$ cat src/rtl/cu_seq_v2_if.sv
// Handshake and control bundle between the cu_seq_v2 sequencer and its environment.
// master drives the run request, IR fields, ALU ack and flags; slave is the sequencer.
interface cu_seq_v2_if #(
  parameter int OP_W = 6
);
  logic            start;
  logic [OP_W-1:0] op;
  logic            ra;
  logic            ack_alu;
  logic [2:0]      flags;
  logic            finish;
  logic            busy;
  logic            alu_start;
  logic            err;
  logic [15:0]     c;

  modport master (
    output start, op, ra, ack_alu, flags,
    input  finish, busy, alu_start, err, c
  );

  modport slave (
    input  start, op, ra, ack_alu, flags,
    output finish, busy, alu_start, err, c
  );
endinterface

$ cat src/rtl/cu_seq_v2.sv
// Control sequencer for the 16-bit ACC/X/Y processor: fetch, decode, ALU handshake, trap.
// Define CU_ALU_TIMEOUT_EN to add the AWAIT timeout counter and its trap arc.
module cu_seq_v2 #(
  parameter int OP_W   = 6,
  parameter int ALU_TO = 64,
  parameter int TO_W   = 8
) (
  input logic        clk,
  input logic        rst,
  cu_seq_v2_if.slave bus
);

  typedef enum logic [4:0] {
    S_IDLE, S_INIT, S_F0, S_F1, S_DEC, S_IMM, S_LDX, S_LDY, S_STX, S_STY,
    S_AGEN, S_AWAIT, S_AWB, S_MRD, S_MWR, S_AOP, S_AACC, S_BR, S_TRAP
  } state_t;

  localparam logic [1:0] RET_LD  = 2'd1;
  localparam logic [1:0] RET_ST  = 2'd2;
  localparam logic [1:0] RET_ACC = 2'd3;

  localparam bit CFG_OK = (ALU_TO >= 1) && (ALU_TO < (1 << TO_W));

  if (!CFG_OK) begin : g_cfg_bad
    $error("cu_seq_v2: ALU_TO must lie in [1, 2**TO_W - 1]");
  end

  state_t      state_q, state_d;
  logic [1:0]  ret_q, ret_d;
  logic [15:0] c_q, c_d;
  logic        alu_start_q, alu_start_d;
  logic        err_q, err_d;
  logic        finish_q, finish_d;
  logic        busy_q, busy_d;
  logic [5:0]  op_lo;
  logic        op_illegal;
  logic        taken;

`ifdef CU_ALU_TIMEOUT_EN
  logic [TO_W-1:0] to_q, to_d;
`endif

  assign op_lo      = bus.op[5:0];
  assign op_illegal = (bus.op >> 6) != '0;

  always_comb begin
    case (op_lo)
      6'd16:   taken = 1'b1;
      6'd17:   taken = bus.flags[0];
      6'd18:   taken = bus.flags[1];
      6'd19:   taken = bus.flags[2];
      default: taken = 1'b0;
    endcase
  end

  // Next-state logic; outputs are then decoded from the next state so they register alongside it.
  always_comb begin
    state_d = state_q;
    ret_d   = ret_q;
`ifdef CU_ALU_TIMEOUT_EN
    to_d    = to_q;
`endif
    case (state_q)
      S_IDLE:  if (bus.start) state_d = S_INIT;
      S_INIT:  state_d = S_F0;
      S_F0:    state_d = S_F1;
      S_F1:    state_d = S_DEC;
      S_DEC: begin
        if (op_illegal) begin
          state_d = S_TRAP;
        end else begin
          case (op_lo) inside
            6'd0:                     state_d = S_IDLE;
            6'd1, 6'd3, 6'd5, 6'd6:   state_d = S_IMM;
            6'd2, 6'd4:               state_d = S_AGEN;
            [6'd8:6'd15]:             state_d = S_AOP;
            [6'd16:6'd19]:            state_d = S_BR;
            default:                  state_d = S_TRAP;
          endcase
        end
      end
      S_IMM: begin
        case (op_lo)
          6'd1:    state_d = bus.ra ? S_LDY : S_LDX;
          6'd3:    state_d = bus.ra ? S_STY : S_STX;
          6'd5:    state_d = S_MRD;
          default: state_d = S_MWR;
        endcase
      end
      S_AGEN: begin
        ret_d   = (op_lo == 6'd2) ? RET_LD : RET_ST;
        state_d = S_AWAIT;
`ifdef CU_ALU_TIMEOUT_EN
        to_d    = '0;
`endif
      end
      S_AOP: begin
        ret_d   = RET_ACC;
        state_d = S_AWAIT;
`ifdef CU_ALU_TIMEOUT_EN
        to_d    = '0;
`endif
      end
      S_AWAIT: begin
        // An ack in the final allowed cycle still wins over the timeout.
        if (bus.ack_alu) begin
          state_d = (ret_q == RET_ACC) ? S_AACC : S_AWB;
        end
`ifdef CU_ALU_TIMEOUT_EN
        else if (to_q == TO_W'(ALU_TO - 1)) begin
          state_d = S_TRAP;
        end else begin
          to_d = to_q + 1'b1;
        end
`endif
      end
      S_AWB:   state_d = (ret_q == RET_LD) ? S_MRD : S_MWR;
      S_LDX, S_LDY, S_STX, S_STY, S_MRD, S_MWR, S_AACC, S_BR: state_d = S_F0;
      S_TRAP:  if (bus.start) state_d = S_INIT;
      default: state_d = S_IDLE;
    endcase

    c_d = '0;
    case (state_d)
      S_INIT:  c_d[0]  = 1'b1;
      S_F0:    c_d[1]  = 1'b1;
      S_F1:    c_d[2]  = 1'b1;
      S_IMM:   c_d[3]  = 1'b1;
      S_LDX:   c_d[4]  = 1'b1;
      S_LDY:   c_d[5]  = 1'b1;
      S_AGEN:  if (bus.ra) c_d[7] = 1'b1; else c_d[6] = 1'b1;
      S_AOP:   c_d[8]  = 1'b1;
      S_AWB:   c_d[9]  = 1'b1;
      S_MRD:   c_d[10] = 1'b1;
      S_AACC:  c_d[11] = 1'b1;
      S_STX:   c_d[12] = 1'b1;
      S_STY:   c_d[13] = 1'b1;
      S_MWR:   c_d[14] = 1'b1;
      S_BR:    c_d[15] = taken;
      default: c_d = '0;
    endcase

    alu_start_d = (state_d == S_AGEN) || (state_d == S_AOP);
    finish_d    = (state_d == S_IDLE) || (state_d == S_TRAP);
    busy_d      = !finish_d;
    err_d       = (state_d == S_TRAP);
  end

  always_ff @(posedge clk) begin
    if (rst) begin
      state_q     <= S_IDLE;
      ret_q       <= '0;
      c_q         <= '0;
      alu_start_q <= 1'b0;
      err_q       <= 1'b0;
      finish_q    <= 1'b1;
      busy_q      <= 1'b0;
`ifdef CU_ALU_TIMEOUT_EN
      to_q        <= '0;
`endif
    end else begin
      state_q     <= state_d;
      ret_q       <= ret_d;
      c_q         <= c_d;
      alu_start_q <= alu_start_d;
      err_q       <= err_d;
      finish_q    <= finish_d;
      busy_q      <= busy_d;
`ifdef CU_ALU_TIMEOUT_EN
      to_q        <= to_d;
`endif
    end
  end

  assign bus.c         = c_q;
  assign bus.alu_start = alu_start_q;
  assign bus.err       = err_q;
  assign bus.finish    = finish_q;
  assign bus.busy      = busy_q;

endmodule

$ cat src/flat_wrapper.sv
// flat-port wrapper written by rule: the top's interface ports become plain ports
module cu_seq_v2_flat 
#(
  parameter int OP_W   = 6,
  parameter int ALU_TO = 64,
  parameter int TO_W   = 8
)
  (clk, rst, bus_start, bus_op, bus_ra, bus_ack_alu, bus_flags, bus_finish, bus_busy, bus_alu_start, bus_err, bus_c);
  cu_seq_v2_if #(.OP_W(OP_W)) bus_i ();
  input logic clk;
  input logic rst;
  input wire logic [$bits(bus_i.start)-1:0] bus_start;
  input wire logic [$bits(bus_i.op)-1:0] bus_op;
  input wire logic [$bits(bus_i.ra)-1:0] bus_ra;
  input wire logic [$bits(bus_i.ack_alu)-1:0] bus_ack_alu;
  input wire logic [$bits(bus_i.flags)-1:0] bus_flags;
  output wire logic [$bits(bus_i.finish)-1:0] bus_finish;
  output wire logic [$bits(bus_i.busy)-1:0] bus_busy;
  output wire logic [$bits(bus_i.alu_start)-1:0] bus_alu_start;
  output wire logic [$bits(bus_i.err)-1:0] bus_err;
  output wire logic [$bits(bus_i.c)-1:0] bus_c;
  assign bus_i.start = bus_start;
  assign bus_i.op = bus_op;
  assign bus_i.ra = bus_ra;
  assign bus_i.ack_alu = bus_ack_alu;
  assign bus_i.flags = bus_flags;
  assign bus_finish = bus_i.finish;
  assign bus_busy = bus_i.busy;
  assign bus_alu_start = bus_i.alu_start;
  assign bus_err = bus_i.err;
  assign bus_c = bus_i.c;
  cu_seq_v2 #(.OP_W(OP_W), .ALU_TO(ALU_TO), .TO_W(TO_W)) u_core (.clk(clk), .rst(rst), .bus(bus_i));
endmodule
$ cat config.mk
export PLATFORM = ihp-sg13g2
export DESIGN_NAME = cu_seq_v2_flat
export DESIGN_NICKNAME = d
export VERILOG_FILES = /design/src/rtl/cu_seq_v2_if.sv /design/src/rtl/cu_seq_v2.sv /design/src/flat_wrapper.sv
export SDC_FILE = /design/constraint.sdc
export NUM_CORES = 1
export LEC_CHECK = 0
export BUFFER_PORTS_ARGS = -buffer_cell sg13g2_buf_4
export CAP_MARGIN = 20
export CORE_MARGIN = 20
export CORE_UTILIZATION = 40
export DETAILED_ROUTE_END_ITERATION = 16
export MAX_ROUTING_LAYER = Metal4
export SYNTH_ARGS = -nofsm -noshare
export SYNTH_HDL_FRONTEND = slang
export SYNTH_SLANG_ARGS = --single-unit
$ cat constraint.sdc
create_clock -name clk -period 1.6 [get_ports clk]
set_input_delay 0.32 -clock clk [delete_from_list [all_inputs] [get_ports clk]]
set_output_delay 0.32 -clock clk [all_outputs]
set_load 0.005 [all_outputs]
==> results of run 1 <==
layer usage:
layer | global-route usage, % | vias up | routed length, µm
Metal5 | - | - | 0
Metal4 | 0 | 0 | 67
Metal2 | 12.2 | 528 | 2780
Metal1 | - | 703 | -
Metal3 | 7.24 | 10 | 2020
where the power goes:
group          switching, µW  total [µW]  internal [µW]
logic                    114         220            106
registers               14.5         970            955
clock network            131         248            117
total                    260        1440           1180
cells in the mapped netlist:
| library cell | instances |
|---|---|
| sg13g2_xnor2_1 | 2 |
| sg13g2_nor2b_2 | 2 |
| sg13g2_and3_1 | 7 |
| sg13g2_mux2_1 | 2 |
| sg13g2_nor3_1 | 9 |
| sg13g2_buf_16 | 1 |
| sg13g2_nand3b_1 | 2 |
| sg13g2_and2_1 | 3 |
| sg13g2_inv_1 | 7 |
| sg13g2_tiehi | 1 |
| sg13g2_or2_1 | 4 |
| sg13g2_buf_1 | 1 |
| sg13g2_nor2_2 | 2 |
| sg13g2_xor2_1 | 1 |
| sg13g2_nor4_1 | 1 |
| sg13g2_o21ai_1 | 12 |
| sg13g2_buf_2 | 2 |
| sg13g2_nor2_1 | 23 |
| sg13g2_nand2b_1 | 11 |
| sg13g2_nand2_1 | 5 |
| sg13g2_and4_1 | 1 |
| sg13g2_dfrbpq_1 | 27 |
| sg13g2_a21oi_1 | 8 |
| sg13g2_buf_8 | 4 |
| sg13g2_a221oi_1 | 2 |
| sg13g2_nand2b_2 | 1 |
| sg13g2_nor2b_1 | 8 |
| sg13g2_or4_1 | 1 |
| sg13g2_a22oi_1 | 1 |
| sg13g2_nand4_1 | 4 |
| sg13g2_nand3_1 | 13 |
| sg13g2_nor3_2 | 1 |
| sg13g2_nor4_2 | 1 |
| sg13g2_inv_2 | 1 |
cell families (layout without fill, tap and decap cells):
group | count (synthesis) | in the layout | synth area share [%]
flops | 27 | 27 | 47.6
mux | 2 | 2 | 1.31
buf+inv | 16 | 54 | 7.58
simple gates | 99 | 99 | 33.7
other cells | 1 | 27 | 0.261
xor+xnor | 3 | 3 | 1.57
compound gates | 23 | 23 | 7.97
metrics by stage:
| stage | power, µW | area (µm²) | worst slack, ns | hold slack (ns) | instances |
|---|---|---|---|---|---|
| finish | 1440 | 3410 | 0.184 | 0.265 | 235 |
| global route | 1500 | 3410 | 0.0449 | 0.255 | 235 |
| CTS | 1450 | 3410 | 0.173 | 0.262 | 235 |
| detailed placement | 1200 | 3330 | 0.104 | 0.326 | 229 |
| global placement | 1200 | 3330 | 0.151 | 0.316 | 229 |
| floorplan | 1150 | 2970 | 0.298 | 0.288 | 197 |
worst reg2reg max path, stage delays in order (launching register included):
cell	delay [ns]
sg13g2_dfrbpq_1	0.24
sg13g2_nor2b_2	0.17
sg13g2_and3_1	0.20
sg13g2_o21ai_1	0.09
sg13g2_o21ai_1	0.25
sg13g2_a21oi_1	0.13
sg13g2_or2_1	0.14
sg13g2_nor2_1	0.07
sequential cells by signal (all words and copies together), names as in the netlist:
register              count
u_core.bus.busy           1
u_core.bus.alu_start      1
u_core.bus.finish         1
u_core.state_q            5
u_core.bus.err            1
u_core.bus.c             16
u_core.ret_q              2
final timing paths:
kind                                         from               end  slack, ns  cells after the start
worst max-delay path            u_core.state_q[2]   u_core.bus.c[8]       0.18                      7
worst min-delay path                       bus_ra   u_core.bus.c[6]       0.27                      2
worst max register to register  u_core.state_q[2]   u_core.bus.c[8]       0.18                      7
worst min register to register    u_core.ret_q[1]  u_core.bus.c[11]       0.34                      2
cell type report:
| cell class | instances | area [µm²] | area share (%) |
|---|---|---|---|
| tie | 27 | 196 | 5.75 |
| inverter | 8 | 45.4 | 1.33 |
| timing repair buffer | 40 | 530 | 15.5 |
| clock inverter | 1 | 5.44 | 0.160 |
| sequential | 27 | 1320 | 38.8 |
| clock buffer | 5 | 72.6 | 2.13 |
| multi-input combinational | 127 | 1240 | 36.3 |
==> results.md, run 1 <==
- The repair_antennas step left the layout with diodes totalling 0.
- The kind of cell adding the most delay to the critical path is simple AND/OR/NAND/NOR gates.
- The count of fill cells added during filler insertion is 394.
- In this run the mean area of a mapped cell was 16.2 µm².
- STA puts the critical path data required time at 1.67 ns.
- The slowest stage of the critical path belongs to the cell sg13g2_o21ai_1.
- Of the cells placed in the final design, the portion with a size suffix greater than 1 is 19.6%.
- The floorplan has 21 rows.
- At the end of the flow, the number of nets in the layout was 250.
- The number of distinct library cells after synthesis is 34.
- The wire length of the first global-routing pass is 7980 µm.
- The number of setup buffers added after CTS is 0.
- The overall routed net length is 4870 µm.
- The number of global-route vias before repair is 1,270.
- The flow ran to the end, and the final reports show no timing, DRC or antenna violations.
- The average wire per cell in the routed design is 20.7 µm.
- CTS built an H-tree with a depth of 2.
- The max-cap violation count is 0.
- The final period utilization is 88.5%.
- In the routed design, unresolved DRC markers number 0.
- The post-cts repair resize count is 0.
- Setup repair after global routing left no endpoint under its margin.
- STA classifies the critical path endpoint as a flop.
- The total overflow left after global routing is 0.
- By area the synthesized netlist is led by sg13g2_dfrbpq_1 48%, sg13g2_nor2_1 6.0%, sg13g2_nand3_1 4.2%, sg13g2_o21ai_1 3.9%, sg13g2_nand2b_1 3.6%.
- The area overhead of the layout relative to synthesis is 22.7%.
- The post-synthesis sequential element count is 27.
- Cells fill 51.7% of the core in the end.
- The maximum number of pins on one net before global-route repair is 9.
- The type of origin of the critical path is a flop.
- On the final layout, the worst clock skew is 0.00496 ns.
- In this run the standard cell core region covers 6590 µm².
- The count of nets left with antenna violations once routing finished came out at 0.
- During placement, the flow inserted port buffers numbering 33.
- The library cell used most frequently in the layout, excluding fill and tap cells, is sg13g2_buf_4.
- Routability-driven placement finished with a final weighted congestion of 0.658.
- Sequential elements use 47.6% of the synthesized area.
- STA puts the critical path data arrival time at 1.49 ns.
- The synthesized instance count is 171.
- In this run the count of I/O pins placed on the die edge is 34.
- At the pin with the least slew margin, the transition time is 0.279 ns.
- The clock net in this run drives a total of 27 sinks.
- The initial antenna violation count is 0.
- The number of buffers inserted during clock tree synthesis is 5.
- For this configuration, the core starts out at a cell density of 42.1%.
- In the final timing run, aggregate negative setup slack is 0 ns.
- The cell type contributing the most total cell area after synthesis is sg13g2_dfrbpq_1.
- After the first detailed-routing iteration, the DRC count stood at 49.
- The critical path goes through nor2b_2 > and3_1 > o21ai_1 > o21ai_1 > a21oi_1 > or2_1 > nor2_1.
- The die outline area is 15,200 µm².
- The critical path contains buffers and inverters numbering 0 combined.
- The largest voltage drop on the vdd net is 0.00236 V.
- Power spread over the standard cell area amounts to 422 nW/µm².
- The CTS tree is done.
- The peak clock frequency supported by timing is 706 MHz.
- The HPWL after detailed placement is 4070 µm.
- Measured along the y axis, the die boundary spans 123 µm.
- The top cell type by area accounts for 47.6% of the synthesized area.
- On the worst path, the slowest cell contributes a delay of 0.25 ns.
- The hold-fix buffer count after cts is 0.
- The total count of max-transition violations in the final report is 0.
- The clock latency reported for the late side of the worst-skew pair is 0.20 ns.
- The category of the critical setup timing path is reg -> reg.
- In the layout the commonest cells are 38 x sg13g2_buf_4, 27 x sg13g2_dfrbpq_1, 27 x sg13g2_tiehi, 23 x sg13g2_nor2_1, 13 x sg13g2_nand3_1.
- The max-fanout violation count is 0.
- Measured along the x axis, the die boundary spans 123 µm.
- For this run, the number of Yosys warnings is 1.
- The longest clock path from root to sink contains 2 buffers.
- Clock-pin slew was measured on the worst setup and hold paths at 0.05 ns.
- The setup violation total in the final timing report is 0.
- The leakage power figure is 0.214 µW.
- The path class of the tightest hold or removal check is in -> reg.
- The cell that appears most often on the critical path is sg13g2_o21ai_1.
- The pre-antenna-repair detailed-routing pass consisted of 4 iterations.
- The clock period could shrink to 1.42 ns.
- The maximum fanout encountered on the critical timing path is 7.
- The number of tap cells added at floorplan is 0.
- The final hold violation count is 0.
- The relative slew slack is 88.9%.
- The root buffer cell chosen for the clock tree is sg13g2_buf_4.
- The mapped netlist covers 2780 µm².
- The via count of the routed design is 1,241.
- Across every metal layer, demand over resource in global routing totals 6.57%.
- The detailed-route vias per instance is 5.28.
Note: power is estimated with default switching activity, not from simulation.
==> run 2: changes to the inputs <==
--- a/config.mk
+++ b/config.mk
@@ -7,10 +7,13 @@
 export LEC_CHECK = 0
 export BUFFER_PORTS_ARGS = -buffer_cell sg13g2_buf_4
 export CAP_MARGIN = 20
+export CELL_PAD_IN_SITES_DETAIL_PLACEMENT = 0
+export CELL_PAD_IN_SITES_GLOBAL_PLACEMENT = 1
 export CORE_MARGIN = 20
 export CORE_UTILIZATION = 40
 export DETAILED_ROUTE_END_ITERATION = 16
 export MAX_ROUTING_LAYER = Metal4
+export PLACE_DENSITY_LB_ADDON = 0.1
 export SYNTH_ARGS = -nofsm -noshare
 export SYNTH_HDL_FRONTEND = slang
 export SYNTH_SLANG_ARGS = --single-unit
==> run 2 against run 1 <==
  * Clock-buffer cell count did not move
  * Clock power is essentially flat
  * First-iteration DRC count increased by 37%
  * Non-clock buffer count stayed put
  * Cell area is the same
  * Sequential power hardly changed
==> results.md, run 2 (same netlist as run 1, synthesis figures left out) <==
- The worst register-to-register path begins at u_core.state_q[2].
- The maximum fanout encountered on the critical timing path was 6 (-1).
- The floorplan row count is 21 (unchanged).
- The library cells used most frequently in the layout, excluding fill and tap cells, are 38 x sg13g2_buf_4, 27 x sg13g2_dfrbpq_1, 27 x sg13g2_tiehi, 23 x sg13g2_nor2_1, 13 x sg13g2_nand3_1.
- The remaining antenna violation count is 0 (unchanged).
- The total count of max-transition violations in the final report came to 0 (unchanged).
- The initial antenna violation count is 0 (unchanged).
- The capture point of the worst path is u_core.bus.busy.
- The flip-flop count of the largest register after layout came to 16 (unchanged).
- The kind of path behind the tightest hold check is in -> reg.
- The number of design rule violations left after detail routing is 0 (unchanged).
- The count of fill cells added during filler insertion is 403 (+2.3%).
- The most common cell after layout, fill and taps aside is sg13g2_buf_4.
- The cell with the largest stage delay on the worst path is sg13g2_nor3_2.
- The setup slack after layout is 0.166 ns (-0.0179 ns).
- The die outline area is 15,200 µm² (unchanged).
- The hold-fix buffer count after cts is 0 (unchanged).
- The wire length of the first global-routing pass is 8450 µm (+6.0%).
- The logic depth of the worst register-to-register path is 9 (+2).
- The initial core utilization is 42.1% (unchanged).
- The post-cts repair resize count came to 0 (unchanged).
- The H-tree depth is 2 (unchanged).
- The area overhead of the layout relative to synthesis came to 22.7% (unchanged).
- The CTS root buffer is sg13g2_buf_4.
- The number of antenna diodes was 0 (unchanged).
- The via count of the routed design was 1,304 (+5.1%).
- Setup repair after global routing left no endpoint under its margin.
- The worst hold slack after final layout was 0.264 ns (-0.000665 ns).
- The required time of the worst setup path is 1.68 ns (about the same).
- The worst setup path is captured at a flop.
- The relative slew slack was 88.4% (-0.51 points).
- The final layout net count is 250 (unchanged).
- The maximum cell stage delay along the critical path is 0.21 ns (-0.04 ns).
- The data arrival time of the worst path is 1.51 ns (+0.02 ns).
- The count of buffers from port buffering is 33 (unchanged).
- The number of sinks on the clock net is 27 (unchanged).
- The horizontal die dimension is 123 µm (unchanged).
- The max-cap violation count was 0 (unchanged).
- The final critical path time including I/O delays and setup is 1.43 ns (+0.0179 ns).
- The final weighted congestion in routability-driven placement was 0.612 (-7.0%).
- The cell occurring most often along the worst timing path is sg13g2_buf_1.
- The run finished with clean final reports.
- The remaining global-route overflow is 0 (unchanged).
- The maximum number of pins on one net before global-route repair is 9 (unchanged).
- The origin of the worst setup path is u_core.state_q[2].
- The final sum of negative setup slack is 0 ns (unchanged).
- The number of tap cells added at floorplan came to 0 (unchanged).
- The detailed-route vias per instance came to 5.55 (+5.1%).
- The startpoint of the most critical hold path is bus_ra.
- The DRC marker count from the first detailed-route iteration was 67 (+37%).
- The final period utilization is 89.6% (+1.1 points).
- The type of origin of the critical path is a flop.
- The post-placement setup slack was 0.0810 ns (-0.0228 ns).
- The leakage power figure is 0.212 µW (-0.92%).
- The setup violation total in the final timing report is 0 (unchanged).
- The number of buffers inserted by post-CTS setup repair was 0 (unchanged).
- The overall routed net length is 5240 µm (+7.6%).
- The area of the placeable core is 6590 µm² (unchanged).
- The HPWL after detailed placement is 4290 µm (+5.4%).
- The critical path is of the reg -> reg type.
- The register clock-pin slew on the reported worst setup and hold paths was 0.05 ns (about the same).
- The post-route clock skew came to 0.00730 ns (+0.00235 ns).
- The number of buffers inserted during clock tree synthesis is 5 (unchanged).
- The largest voltage drop on the vdd net is 0.00433 V (+83%).
- The average wire per cell in the routed design is 22.3 µm (+7.6%).
- The number of iterations in the first detailed-routing pass is 4 (unchanged).
- The max-fanout violation count is 0 (unchanged).
- The critical path goes through buf_1 > buf_1 > nor2b_1 > o21ai_1 > nand3_1 > nand2_1 > nor3_2 > nand4_1 > and3_1.
- The peak clock frequency supported by timing is 697 MHz (-1.2%).
- The power density over cell area was 425 nW/µm² (+0.78%).
- The global router's overall resource usage was 6.94% (+0.37 points).
- The final hold violation count is 0 (unchanged).
- The number of global-route vias before repair is 1,353 (+6.5%).
- The height of the die is 123 µm (unchanged).
- In this run the critical register-to-register path is captured at u_core.bus.busy.
- The total I/O pin count is 34 (unchanged).
- The pin slew with the least headroom to its limit was 0.292 ns (+0.0128 ns).
- The clock latency reported for the late side of the worst-skew pair is 0.20 ns (about the same).
- The fraction of layout instances using a drive strength above 1 is 19.6% (unchanged).
- The cell count of the worst hold path is 2 (unchanged).
- The CTS tree is done.
- The setup slack of the most critical reg-to-reg path was 0.17 ns (-0.02 ns).
- The maximum buffer depth of the clock tree is 2 (unchanged).
[run 2: cell counts in the layout (fill, tap and decap cells not counted)]
Identical to the previous run, type by type.
[run 2: metrics by stage]
stage / utilization, % / cells / power (µW) / cell area, µm²
6_report: 51.7 / 235 / 1450 / 3410
2_1_floorplan: - / 197 / 1150 / 2970
3_3_place_gp: 50.5 / 229 / 1210 / 3330
5_1_grt: 51.7 / 235 / 1520 / 3410
3_5_place_dp: 50.5 / 229 / 1210 / 3330
4_1_cts: 51.7 / 235 / 1460 / 3410
[run 2: worst min path at each step]
stage	to	slack [ns]
CTS	u_core.bus.c[6]	0.26
global route	u_core.bus.c[6]	0.24
detailed placement	u_core.bus.c[11]	0.31
floorplan	u_core.bus.c[11]	0.29
finish	u_core.bus.c[6]	0.26
global placement	u_core.bus.c[11]	0.32
[run 2: worst max-delay path: cells and delay by family, from the launching register on]
| kind | cells | cell delay (ns) |
|---|---|---|
| flip-flops | 1 | 0.20 |
| AND/OR/NAND/NOR | 6 | 0.78 |
| buffers and inverters | 2 | 0.24 |
| AO/OA/AOI/OAI | 1 | 0.09 |
[run 2: cell type report]
cell class                      count  area, µm²  area share, %
Clock inverter                      1       5.44          0.160
Timing Repair Buffer               40        530           15.5
Inverter                            8       45.4           1.33
Sequential cell                    27       1320           38.8
Tie cell                           27        196           5.75
Multi-Input combinational cell    127       1240           36.3
Clock buffer                        5       72.6           2.13
[run 2: where the power goes]
part | internal (µW) | switching, µW
Combinational | 106 | 122
Sequential | 955 | 15.3
Clock | 117 | 134
Total | 1180 | 271
[run 2: per-layer routing]
| metal | routed length (µm) | vias to the layer above | part of all wire [%] | track usage (%) |
|---|---|---|---|---|
| Metal5 | 0 | - | 0 | - |
| Metal4 | 98 | 0 | 1.9 | 0.0308 |
| Metal3 | 2240 | 14 | 43 | 7.72 |
| Metal2 | 2900 | 582 | 55 | 12.8 |
| Metal1 | - | 708 | - | - |
